## src/rtl/bram_fifo_ctrl.sv

```systemverilog
// Single-clock FIFO controller driving a simple dual-port BRAM; pop data arrives 1 cycle after rd_en.
// No stall path: pushes while full and pops while empty are dropped and flagged in sticky overflow/underflow.
module bram_fifo_ctrl #(
  parameter int DATA_WIDTH = 32,
  parameter int ADDR_WIDTH = 10,
  parameter int AF_LEVEL   = (2**ADDR_WIDTH) - 4,
  parameter int AE_LEVEL   = 4
) (
  input  logic                  clk,
  input  logic                  rst_n,
  input  logic                  wr_en,
  input  logic [DATA_WIDTH-1:0] wr_data,
  output logic                  full,
  output logic                  almost_full,
  input  logic                  rd_en,
  output logic [DATA_WIDTH-1:0] rd_data,
  output logic                  rd_valid,
  output logic                  empty,
  output logic                  almost_empty,
  output logic [ADDR_WIDTH:0]   count,
  output logic                  overflow,
  output logic                  underflow,
  output logic                  bram_ena,
  output logic [ADDR_WIDTH-1:0] bram_addra,
  output logic [DATA_WIDTH-1:0] bram_dina,
  output logic                  bram_enb,
  output logic [ADDR_WIDTH-1:0] bram_addrb,
  input  logic [DATA_WIDTH-1:0] bram_doutb
);

  localparam int CW = ADDR_WIDTH + 1;
  localparam int DEPTH = 2**ADDR_WIDTH;
  localparam logic [CW-1:0] DEPTH_C = CW'(DEPTH);
  localparam logic [CW-1:0] AF_C    = CW'(AF_LEVEL);
  localparam logic [CW-1:0] AE_C    = CW'(AE_LEVEL);

  logic [ADDR_WIDTH-1:0] wr_ptr_q, wr_ptr_d;
  logic [ADDR_WIDTH-1:0] rd_ptr_q, rd_ptr_d;
  logic [CW-1:0]         count_q, count_d;
  logic                  rd_valid_q, rd_valid_d;
  logic                  overflow_q, overflow_d;
  logic                  underflow_q, underflow_d;
  logic                  wr_acc, rd_acc;

  // Flags decode the registered count, so acceptance never depends on the same-cycle opposite op.
  assign full         = (count_q == DEPTH_C);
  assign empty        = (count_q == '0);
  assign almost_full  = (count_q >= AF_C);
  assign almost_empty = (count_q <= AE_C);

  always_comb begin
    wr_acc      = wr_en & ~full;
    rd_acc      = rd_en & ~empty;
    wr_ptr_d    = wr_ptr_q;
    rd_ptr_d    = rd_ptr_q;
    count_d     = count_q;
    rd_valid_d  = rd_acc;
    overflow_d  = overflow_q | (wr_en & full);
    underflow_d = underflow_q | (rd_en & empty);
    if (wr_acc) wr_ptr_d = wr_ptr_q + ADDR_WIDTH'(1);
    if (rd_acc) rd_ptr_d = rd_ptr_q + ADDR_WIDTH'(1);
    case ({wr_acc, rd_acc})
      2'b10:   count_d = count_q + CW'(1);
      2'b01:   count_d = count_q - CW'(1);
      default: count_d = count_q;
    endcase
  end

  always_ff @(posedge clk) begin
    if (!rst_n) begin
      wr_ptr_q    <= '0;
      rd_ptr_q    <= '0;
      count_q     <= '0;
      rd_valid_q  <= 1'b0;
      overflow_q  <= 1'b0;
      underflow_q <= 1'b0;
    end else begin
      wr_ptr_q    <= wr_ptr_d;
      rd_ptr_q    <= rd_ptr_d;
      count_q     <= count_d;
      rd_valid_q  <= rd_valid_d;
      overflow_q  <= overflow_d;
      underflow_q <= underflow_d;
    end
  end

  // Enables are gated by rst_n so the BRAM sees no access while the pointers are being cleared.
  assign bram_ena   = wr_acc & rst_n;
  assign bram_addra = wr_ptr_q;
  assign bram_dina  = wr_data;
  assign bram_enb   = rd_acc & rst_n;
  assign bram_addrb = rd_ptr_q;

  assign rd_data   = bram_doutb;
  assign rd_valid  = rd_valid_q;
  assign count     = count_q;
  assign overflow  = overflow_q;
  assign underflow = underflow_q;

endmodule

```

## config.mk

```make
export PLATFORM = asap7
export DESIGN_NAME = bram_fifo_ctrl
export DESIGN_NICKNAME = d
export VERILOG_FILES = /design/src/rtl/bram_fifo_ctrl.sv
export SDC_FILE = /design/constraint.sdc
export NUM_CORES = 1
export LEC_CHECK = 0
export BUFFER_PORTS_ARGS = -buffer_cell BUFx2_ASAP7_75t_R
export CAP_MARGIN = 20
export CORE_MARGIN = 3
export CORE_UTILIZATION = 48
export CORNER = TC
export DETAILED_ROUTE_END_ITERATION = 6
export PLACE_DENSITY_LB_ADDON = 0.1
export SYNTH_ARGS = -nofsm -noshare
export SYNTH_HDL_FRONTEND = slang
export SYNTH_SLANG_ARGS = --single-unit
```

## constraint.sdc

```tcl
# times in ps, capacitances in fF
create_clock -name clk -period 1100 [get_ports clk]
set_clock_uncertainty 15 [all_clocks]
set_input_delay 110 -clock clk [delete_from_list [all_inputs] [get_ports clk]]
set_output_delay 110 -clock clk [all_outputs]
set_load 0.5 [all_outputs]
```

==> summary.md, run 1 <==
| Metric | Value |
|---|---|
| Outcome | `finished, final reports clean` |
| Post-synth top area share | `roughly 30%` |
| Root buffer cell | `BUFx2` |
| Peak VDD IR | `between 0.001 and 0.0015 V` |
| DRT M2 WL | `approximately 250 um` |
| Minimum hold slack | `approximately 52 ps` |
| Asr flop ratio synth | `0%` |
| Hold Buf Count CTS | `0` |
| M3 routed WL | `263 um` |
| Period utilisation layout | `just under 50%` |
| RSZ-0062 raised after global routing | `false` |
| Layout area overhead | `0.1333%` |
| Lkg Pwr | `between 30 and 40 nW` |
| Cell Count Post-Placement | `316` |
| Crit path cell chain | `AND4x2 -> AND5x2 -> OA211x2 -> FAx1 -> NOR2x1 -> OR2x2 -> OA21x2 -> AND5x1 -> OA21x2 -> OA21x2` |
| Max Clock Freq | `1892 MHz` |
| Crit path DAT | `558 ps` |
| Simple-gate portion of the synthesized area | `between 20% and 30%` |
| Die X-Extent | `~14 um` |
| Die area | `204.8 um2` |
| M4 WL | `between 100 and 150 um` |
| Main combinational cell family by area after synthesis | `simple AND/OR/NAND/NOR gates` |
| Vias in the first global route | `around 1900` |
| Startpoint types | `flop` |
| Slew headroom | `between 50% and 60%` |
| Max-cap viol count | `0` |
| Post-synth top area cell | `DFFHQNx1` |
| Final max-slew violation count | `0` |
| Cell Pwr Density | `approximately 5500 nW/um2` |
| CP Capture Type | `flop` |
| Sequential area share after synthesis | `between 20 and 30%` |
| Number of diodes | `0` |
| Hold Violations, Final | `0` |
| DRC violations left | `0` |
| Crit path max fanout | `12` |
| Setup Fix Bufs, Post-CTS | `0` |
| Number of vias per cell | `6.756` |
| Post-DR wirelength/cell | `approximately 2 um` |
| Final WL | `666 um` |
| Worst skew pair latency | `roughly 55 ps` |
| Row Count | `29` |
| Clk sinks | `34` |
| Post-synthesis compound-gate area fraction | `roughly 10%` |
| Setup CP Type | `reg -> reg` |
| Area after DPL | `31.90 um2` |
| Die height | `14.31 um` |
| First-pass GRT wire length | `1028 um` |
| Most numerous cell in the Yosys netlist | `BUFx2` |
| CP most frequent cell | `OA21x2` |
| Post-synthesis cell area | `approximately 33 um2` |
| Synth area leaders | `DFFHQNx1 30%, BUFx2 16%, XNOR2x2 5.3%, AND3x1 5.3%, INVx1 5.3%` |
| CP delay by family, top | `simple AND/OR/NAND/NOR gates` |
| Finished Layout Cells | `between 300 and 400` |
| Synth Flop Type | `DFFHQNx1` |
| Slowest cell on crit path | `DFFHQNx1` |
| Crit path time final | `roughly 530 ps` |
| HPWL Detailed | `about 520 um` |
| Slowest stage delay, CP | `roughly 94 ps` |
| Worst-Margin Slew | `around 160 ps` |
| Port buffer count | `43` |
| Post_cts resized | `0` |
| Yosys reg bits | `34` |
| Final Setup Violations | `0` |
| Io pins | `~170` |
| Initial DRC count | `57` |
| GP Congestion | `about 0.54` |
| Crit path buf inv count | `0` |
| Design area | `~33 um2` |
| Htree depth | `2` |
| Worst min-delay path class | `reg -> reg` |
| Synth cell count leaders | `74 x BUFx2, 40 x INVx1, 34 x DFFHQNx1, 20 x AND3x1, 19 x AND2x2` |
| Worst-path clk slew | `between 30 and 40 ps` |
| Largest net degree at the start of global routing | `38` |
| Post-route antenna net violation count | `0` |
| Total Nets Final | `between 300 and 400` |
| Initial Utilization | `a little over 50%` |
| Setup TNS | `0 ps` |
| Yosys warning count | `1` |
| Adder-Cell Fraction of Synth Area | `less than 1%` |
| Syn_area_per_cell | `~0.11 um2` |
| Core area | `64.69 um2` |
| CTS tree | `built` |
| Grt ovf | `0` |
| Syn_nets | `between 300 and 400` |
| Unique cell type count in the Yosys netlist | `31` |
| Cells after Synth | `slightly below 300` |
| Overall routing resource usage | `under 10%` |
| Share of cells above drive strength 1 | `between 30% and 40%` |
| Detailed Routing Iterations Pass 1 | `4` |
| TritonCTS Buffers | `5` |
| Via count | `2189` |
| Xor/xnor share of the synthesized area | `under 10%` |
| CTS Buffer Depth | `2` |
| CP required | `1129 ps` |
| # fillers | `around 360` |
==> layer usage <==
metal / vias up / global-route usage (%) / share of wire (%)
M3: 145 / 6.313 / 39
M2: 1067 / 7.641 / 37
M6: 0 / 0.1743 / 0.30
M5: 12 / 1.673 / 6.9
M4: 125 / 3.352 / 16
M1: 840 / - / -
M7: - / 0 / 0
==> power breakdown <==
group / total (W) / internal, W / leakage (nW) / switching (W)
Combinational: 0.0000843 / 0.0000460 / 21.5 / 0.0000383
Sequential: 0.0000608 / 0.0000486 / 7.52 / 0.0000122
Clock: 0.0000371 / 0.0000230 / 1.85 / 0.0000141
==> sequential cells by signal (all words and copies together), names as in the netlist <==
register    cells
underflow       1
overflow        1
rd_valid        1
bram_addra     10
count          11
bram_addrb     10
==> through the flow <==
stage / setup slack (ps) / power, W / utilization [%]
6_report: 571.5 / 0.0001822 / 51.34
5_1_grt: 559.9 / 0.0001902 / 51.34
4_1_cts: 579.5 / 0.0001837 / 51.34
3_5_place_dp: 578.9 / 0.0001475 / 49.31
3_3_place_gp: 584.9 / 0.0001482 / 49.31
2_1_floorplan: 636.9 / 0.0001365 / -
==> path summary, 6_finish.rpt <==
path | to | from | slack, ps | depth (start not counted)
hold reg to reg | bram_addrb[8] | bram_addrb[8] | 52 | 2
setup / recovery | count[8] | count[2] | 572 | 10
hold / removal | bram_addrb[8] | bram_addrb[8] | 52 | 2
setup reg to reg | count[8] | count[2] | 572 | 10
==> cell usage in the layout (no fill, tap or decap) <==
| master | instances |
|---|---|
| BUFx2 | 48 |
| INVx1 | 40 |
| DFFHQNx1 | 34 |
| AND3x1 | 20 |
| AND2x2 | 19 |
| NAND2x1 | 11 |
| XNOR2x2 | 11 |
| OR4x1 | 10 |
| OA21x2 | 10 |
| OR5x1 | 6 |
| OR3x1 | 6 |
| NOR2x1 | 5 |
| AND4x1 | 5 |
| OR2x2 | 5 |
| AO21x1 | 5 |
| OA211x2 | 4 |
| OAI21x1 | 4 |
| AO32x1 | 3 |
| NOR3x1 | 3 |
| AND4x2 | 2 |
| NAND3x1 | 2 |
| AND5x2 | 2 |
| AND5x1 | 2 |
| BUFx24 | 2 |
| AOI211x1 | 1 |
| AO33x2 | 1 |
| AO31x2 | 1 |
| AOI21x1 | 1 |
| XNOR2x1 | 1 |
| FAx1 | 1 |
| INVx3 | 1 |
==> worst register-to-register path: stages (launching register included) <==
cell	delay [ps]
DFFHQNx1	94
AND4x2	64
AND5x2	61
OA211x2	54
FAx1	70
NOR2x1	27
OR2x2	25
OA21x2	20
AND5x1	45
OA21x2	25
OA21x2	20
==> cell type report <==
cell class                 instances  area, um2  share of cell area (%)
multi-input combinational        141      15.41                   46.40
sequential                        34      9.914                   29.85
timing repair buffer              43      3.135                   9.438
inverter                          40      1.750                   5.268
tap                               58      1.691                   5.092
clock buffer                       7      1.239                   3.731
clock inverter                     1    0.07290                  0.2195
==> cell families after synthesis <==
group | after synthesis
buf+inv | 120
simple gates | 98
flops | 34
compound gates | 30
xor+xnor | 12
fa+ha+maj | 1
(Power assumes the default switching activity.)
==> run 2: changes to the inputs <==
Settings changed: CORE_UTILIZATION 48 to 44.
Clock period 1100 ps to 550 ps, I/O delays scaled along.
==> summary.md, run 2 (synthesis gave the netlist of run 1 again) <==
| Metric | Value |
|---|---|
| Outcome | `finished, final reports clean` |
| Overall Power | `0.0003641 W (+100%)` |
| Hold Crit Start | `rd_en` |
| Setup TNS | `0 ps (unchanged)` |
| Storage element area | `9.914 um2 (unchanged)` |
| R2r setup slk | `41 ps (-530 ps)` |
| TritonCTS Buffers | `5 (unchanged)` |
| Minimum hold slack | `9.279 ps (-42.62 ps)` |
| Final WL | `679 um (+2.0%)` |
| Lkg Pwr | `31.53 nW (+2.3%)` |
| GP Congestion | `0.5401 (about the same)` |
| Post_cts resized | `0 (unchanged)` |
| Crit path DAT | `541 ps (-17 ps)` |
| Combinational fraction of design power | `52.2% (+5.9 points)` |
| Overall routing resource usage | `3.712% (-0.13 points)` |
| HPWL Detailed | `524.9 um (+0.48%)` |
| Largest net degree at the start of global routing | `38 (unchanged)` |
| Detailed Routing Iterations Pass 1 | `4 (unchanged)` |
| Worst hold stages | `2 (unchanged)` |
| Crit path max fanout | `10 (-2)` |
| Die X-Extent | `14.68 um (+2.6%)` |
| Max Clock Freq | `1966 MHz (+3.9%)` |
| First-pass GRT wire length | `1018 um (-0.97%)` |
| Grt ovf | `0 (unchanged)` |
| Io pins | `172 (unchanged)` |
| Int Pwr | `0.0002335 W (+99%)` |
| Number of vias per cell | `6.638 (-1.8%)` |
| Finished Layout Cells | `334 (+3.1%)` |
| Hold Buf Count CTS | `0 (unchanged)` |
| Worst-path clk slew | `37 ps (-2 ps)` |
| Row Count | `31 (+6.9%)` |
| CTS Buffer Depth | `2 (unchanged)` |
| Slew headroom | `50.97% (-0.16 points)` |
| Setup CP Type | `reg -> reg` |
| Die height | `14.68 um (+2.6%)` |
| Final Setup Violations | `0 (unchanged)` |
| Core area | `72.32 um2 (+12%)` |
| Htree depth | `2 (unchanged)` |
| Final worst setup slack | `41.28 ps (-530.3 ps)` |
| Layout area overhead | `1.496%` |
| Share of cells above drive strength 1 | `41.18% (+1.3 points)` |
| Via count | `2217 (+1.3%)` |
| CP Capture Type | `flop` |
| Vias in the first global route | `1977 (+2.2%)` |
| Worst skew pair latency | `54 ps (about the same)` |
| Cell Count Post-Placement | `326 (+3.2%)` |
| CTS tree | `built` |
| Total Nets Final | `340 (+1.8%)` |
| Sw frac | `35.87% (+0.42 points)` |
| Initial DRC count | `72 (+26%)` |
| # fillers | `396 (+8.8%)` |
| WHS Endpoint | `rd_valid` |
| Sw power | `0.0001306 W (+100%)` |
| Commonest non-fill, non-tap cell in the layout | `BUFx2` |
| Post-DR wirelength/cell | `2.033 um (-1.1%)` |
| Setup Fix Bufs, Post-CTS | `0 (unchanged)` |
| CP required | `582 ps (-547 ps)` |
| Sequential fraction of design power | `29.8% (-3.6 points)` |
| Crit path time final | `508.7 ps (-19.75 ps)` |
| Root buffer cell | `BUFx2` |
| DRC violations left | `0 (unchanged)` |
| Number of diodes | `0 (unchanged)` |
| Worst-Margin Slew | `156.9 ps (+0.5079 ps)` |
| Cell Pwr Density | `10820 nW/um2 (+97%)` |
| Final max-slew violation count | `0 (unchanged)` |
| RSZ-0062 raised after global routing | `false` |
| Die area | `215.6 um2 (+5.2%)` |
| Clock network fraction of total power | `18.0% (-2.4 points)` |
| Post-route antenna net violation count | `0 (unchanged)` |
| Peak VDD IR | `0.001959 V (+75%)` |
| Initial Utilization | `45.87% (-5.4 points)` |
| Worst slack at placement | `43.92 ps (-535.0 ps)` |
| Period utilisation layout | `92.49% (+44 points)` |
| Clk sinks | `34 (unchanged)` |
| Max-cap viol count | `0 (unchanged)` |
| Startpoint types | `flop` |
| Multi-input logic area | `15.41 um2 (unchanged)` |
| FF-to-FF Start | `count[7]` |
| Worst min-delay path class | `in -> reg` |
| Port buffer count | `43 (unchanged)` |
| Hold Violations, Final | `0 (unchanged)` |
| Commonest non-fill, non-tap cells in the layout | `48 x BUFx2, 40 x INVx1, 34 x DFFHQNx1` |
| Worst Reg-to-Reg Cells | `10 (unchanged)` |
| FF-to-FF End | `count[8]` |
| Number of flip-flops in the largest register | `11 (unchanged)` |
==> run 2: changes by cell type in the layout (fill, tap and decap cells not counted) <==
cell / before / now
INVx3: 1 / 0
BUFx10: 0 / 1
BUFx4f: 0 / 1
BUFx3: 0 / 6
BUFx24: 2 / 1
==> run 2: power groups by stage <==
| stage | sequential [W] | clock, W | combinational (W) |
|---|---|---|---|
| 6_report | 0.000108 | 0.0000656 | 0.000190 |
| 5_1_grt | 0.000109 | 0.0000683 | 0.000201 |
| 4_1_cts | 0.000108 | 0.0000664 | 0.000192 |
| 3_5_place_dp | 0.000112 | 0 | 0.000191 |
| 3_3_place_gp | 0.000112 | 0 | 0.000194 |
| 2_1_floorplan | 0.000109 | 0 | 0.000164 |
==> run 2: worst max path at each step <==
| stage | depth (start not counted) | from | endpoint | slack (ps) |
|---|---|---|---|---|
| 2_1_floorplan | 13 | count[5] | count[8] | 87 |
| 3_3_place_gp | 10 | count[7] | count[8] | 51 |
| 3_5_place_dp | 10 | count[7] | count[8] | 44 |
| 4_1_cts | 10 | count[7] | count[8] | 45 |
| 5_1_grt | 10 | count[7] | count[8] | 26 |
| 6_report | 10 | count[7] | count[8] | 41 |
==> run 2: area by class of cell <==
cell class	count	area share (%)
tap	62	5.370
multi-input combinational	141	45.78
sequential	34	29.45
clock buffer	8	3.335
timing repair buffer	49	10.87
inverter	40	5.197
==> run 2: routing by layer <==
layer,up-vias,track usage [%],routed length [um]
M1,852,-,-
M2,1091,7.342,253
M3,160,6.724,289
M4,104,2.527,97
M5,10,1.556,37
M6,0,0.1702,2
M7,-,0,0
==> run 2: critical path, stage by stage (launching register included) <==
cell and delay, ps:
DFFHQNx1 85, AND4x2 56, AND5x2 60, OA211x2 53
FAx1 68, NOR2x1 26, OR2x2 25, OA21x2 20
AND5x1 45, OA21x2 25, OA21x2 20
==> run 2: per-stage QoR <==
| step | cell area (um2) | utilization, % |
|---|---|---|
| 2_1_floorplan | 33.17 | - |
| 3_3_place_gp | 32.54 | 45.00 |
| 3_5_place_dp | 32.54 | 45.00 |
| 4_1_cts | 33.67 | 46.55 |
| 5_1_grt | 33.67 | 46.55 |
| 6_report | 33.67 | 46.55 |
==> run 3: changes to the inputs <==
Settings changed: ABC_AREA set to 1, CORE_UTILIZATION 44 to 47.
==> summary.md, run 3 <==
| Metric | Value |
|---|---|
| Htree depth | `2 (unchanged)` |
| R2r setup slk | `82 ps (+40 ps)` |
| Crit path max fanout | `8 (-2)` |
| Number of vias per cell | `6.507 (-2.0%)` |
| Max-cap viol count | `0 (unchanged)` |
| Slew headroom | `50.34% (-0.62 points)` |
| Vias in the first global route | `2488 (+26%)` |
| Layout area overhead | `1.039%` |
| Hold Violations, Final | `0 (unchanged)` |
| CTS Buffer Depth | `2 (unchanged)` |
| Die X-Extent | `15.15 um (+3.2%)` |
| Overall Power | `0.0002337 W (-36%)` |
| Clk sinks | `34 (unchanged)` |
| Crit path DAT | `491 ps (-49 ps)` |
| Cells after Synth | `371 (+26%)` |
| Io pins | `172 (unchanged)` |
| Grt ovf | `0 (unchanged)` |
| Detailed Routing Iterations Pass 1 | `4 (unchanged)` |
| Row Count | `32 (+3.2%)` |
| Lkg Pwr | `33.08 nW (+4.9%)` |
| Most numerous cell in the Yosys netlist | `BUFx2` |
| DRT M2 WL | `321 um (+27%)` |
| Sequential area share after synthesis | `25.21% (-4.7 points)` |
| GP Congestion | `0.5616 (+4.0%)` |
| Synth cell count leaders | `69 x BUFx2, 55 x INVx1, 34 x DFFHQNx1, 34 x NAND2x1, 34 x NOR2x1` |
| First-pass GRT wire length | `1250 um (+23%)` |
| Worst-path clk slew | `33 ps (-3 ps)` |
| DRC violations left | `0 (unchanged)` |
| Setup CP Type | `reg -> reg` |
| Via count | `2707 (+22%)` |
| Syn_area_per_cell | `0.1060 um2 (-5.7%)` |
| Period utilisation layout | `85.15% (-7.3 points)` |
| Slowest cell on crit path | `DFFHQNx1` |
| Final worst setup slack | `81.70 ps (+40.42 ps)` |
| Synth area leaders | `DFFHQNx1 25%, BUFx2 13%, NAND2x1 7.6%, NOR2x1 7.6%, AO21x1 6.2%` |
| CTS tree | `built` |
| Initial DRC count | `28 (-61%)` |
| Syn_nets | `440 (+21%)` |
| Cell Pwr Density | `5882 nW/um2 (-46%)` |
| Share of cells above drive strength 1 | `26.42% (-15 points)` |
| Peak VDD IR | `0.001504 V (-23%)` |
| Final WL | `818 um (+20%)` |
| Post-DR wirelength/cell | `1.966 um (-3.3%)` |
| Top Layer Used | `M6` |
| Overall routing resource usage | `4.252% (+0.54 points)` |
| Worst min-delay path class | `in -> reg` |
| Setup TNS | `0 ps (unchanged)` |
| Setup Fix Bufs, Post-CTS | `0 (unchanged)` |
| Worst skew pair latency | `52 ps (-2 ps)` |
| Initial Utilization | `50.17% (+4.3 points)` |
| Port buffer count | `43 (unchanged)` |
| Final max-slew violation count | `0 (unchanged)` |
| Yosys warning count | `1 (unchanged)` |
| Crit path time final | `468.3 ps (-40.42 ps)` |
| Largest net degree at the start of global routing | `22 (-42%)` |
| Total Nets Final | `421 (+24%)` |
| CP required | `573 ps (-9 ps)` |
| Number of flip-flops in the largest register | `11 (unchanged)` |
| Outcome | `finished, final reports clean` |
| Die area | `229.4 um2 (+6.4%)` |
| Post_cts resized | `0 (unchanged)` |
| Max Clock Freq | `2135 MHz (+8.6%)` |
| Cell Count Post-Placement | `409 (+25%)` |
| M4 WL | `80 um (-18%)` |
| Unique cell type count in the Yosys netlist | `30 (-3.2%)` |
| Yosys reg bits | `34 (unchanged)` |
| Commonest non-fill, non-tap cells in the layout | `55 x INVx1, 48 x BUFx2, 34 x NAND2x1, 34 x NOR2x1, 34 x DFFHQNx1` |
| Slowest stage delay, CP | `90 ps (+6 ps)` |
| Post-synth top area cell | `DFFHQNx1` |
| HPWL Detailed | `664.4 um (+27%)` |
| Asr flop ratio synth | `0% (unchanged)` |
| Root buffer cell | `BUFx2` |
| Crit path cell chain | `NAND2x2 -> NOR2x2 -> AND2x4 -> AOI21x1 -> NAND2x2 -> INVx2 -> FAx1 -> INVx1 -> NAND3x1 -> NOR2x1 -> NAND2x1 -> OA21x2 -> XNOR2x2 -> AOI21x1` |
| Commonest non-fill, non-tap cell in the layout | `INVx1` |
| RSZ-0062 raised after global routing | `false` |
| Post-synthesis cell area | `39.32 um2 (+19%)` |
| Die height | `15.15 um (+3.2%)` |
| Worst-Margin Slew | `158.9 ps (+2.000 ps)` |
| Layout Utilization | `50.69% (+4.1 points)` |
| Worst slack at placement | `91.31 ps (+47.40 ps)` |
| Hold Buf Count CTS | `0 (unchanged)` |
| Final Setup Violations | `0 (unchanged)` |
| CP Capture Type | `flop` |
| Finished Layout Cells | `416 (+25%)` |
| Core area | `78.38 um2 (+8.4%)` |
| Post-route antenna net violation count | `0 (unchanged)` |
| M3 routed WL | `373 um (+29%)` |
| Startpoint types | `flop` |
| Synth Flop Type | `DFFHQNx1` |
| Post-synth top area share | `25.21% (-4.7 points)` |
| TritonCTS Buffers | `5 (unchanged)` |
| Number of diodes | `0 (unchanged)` |
-- run 3: final timing paths --
path,from,endpoint,cells after the start
max,count[3],count[6],14
min,rd_en,underflow,3
max reg2reg,count[3],count[6],14
min reg2reg,bram_addrb[3],bram_addrb[3],2
-- run 3: area by class of cell --
class / instances / area, um2
fill: 471 / 38.65
inverter: 58 / 2.581
sequential: 34 / 9.914
clock inverter: 1 / 0.07290
multi-input combinational: 207 / 21.42
clock buffer: 6 / 0.4811
timing repair buffer: 46 / 3.397
tap: 64 / 1.866
-- run 3: per-layer routing --
layer	GRT usage, %	vias to the layer above
M1	-	1064
M2	8.762	1387
M3	7.967	136
M4	2.411	104
M5	1.493	16
M6	0.2373	0
M7	0	-
-- run 3: cell families (layout without fill, tap and decap cells) --
group	count (synthesis)	count (layout)	share of synthesized area (%)
AOI/OAI and AO/OA	74	74	19.76
xor gates and xnor gates	11	11	4.524
adders and majority gates	1	1	0.5191
buffers and inverters	130	111	20.32
DFF	34	34	25.21
and+or+nand+nor	121	121	29.66
-- run 3: power by group --
| part | switching (W) | internal [W] |
|---|---|---|
| Sequential | 0.00000799 | 0.0000821 |
| Clock | 0.0000248 | 0.0000134 |
| Combinational | 0.0000627 | 0.0000428 |
-- run 3: through the flow --
step                cell area (um2)  hold slack (ps)
finish                        39.73            24.62
global route                  39.73            21.96
CTS                           39.73            23.09
detailed placement            39.18            52.23
global placement              39.18            51.15
floorplan                     39.32            49.44
-- run 3: critical path, delay by kind of cell (launching register included) --
kind / cells / cell delay, ps
and+or+nand+nor: 7 / 162
xor gates and xnor gates: 1 / 35
adders and majority gates: 1 / 33
DFF: 1 / 90
AOI/OAI and AO/OA: 3 / 77
buffers and inverters: 2 / 38
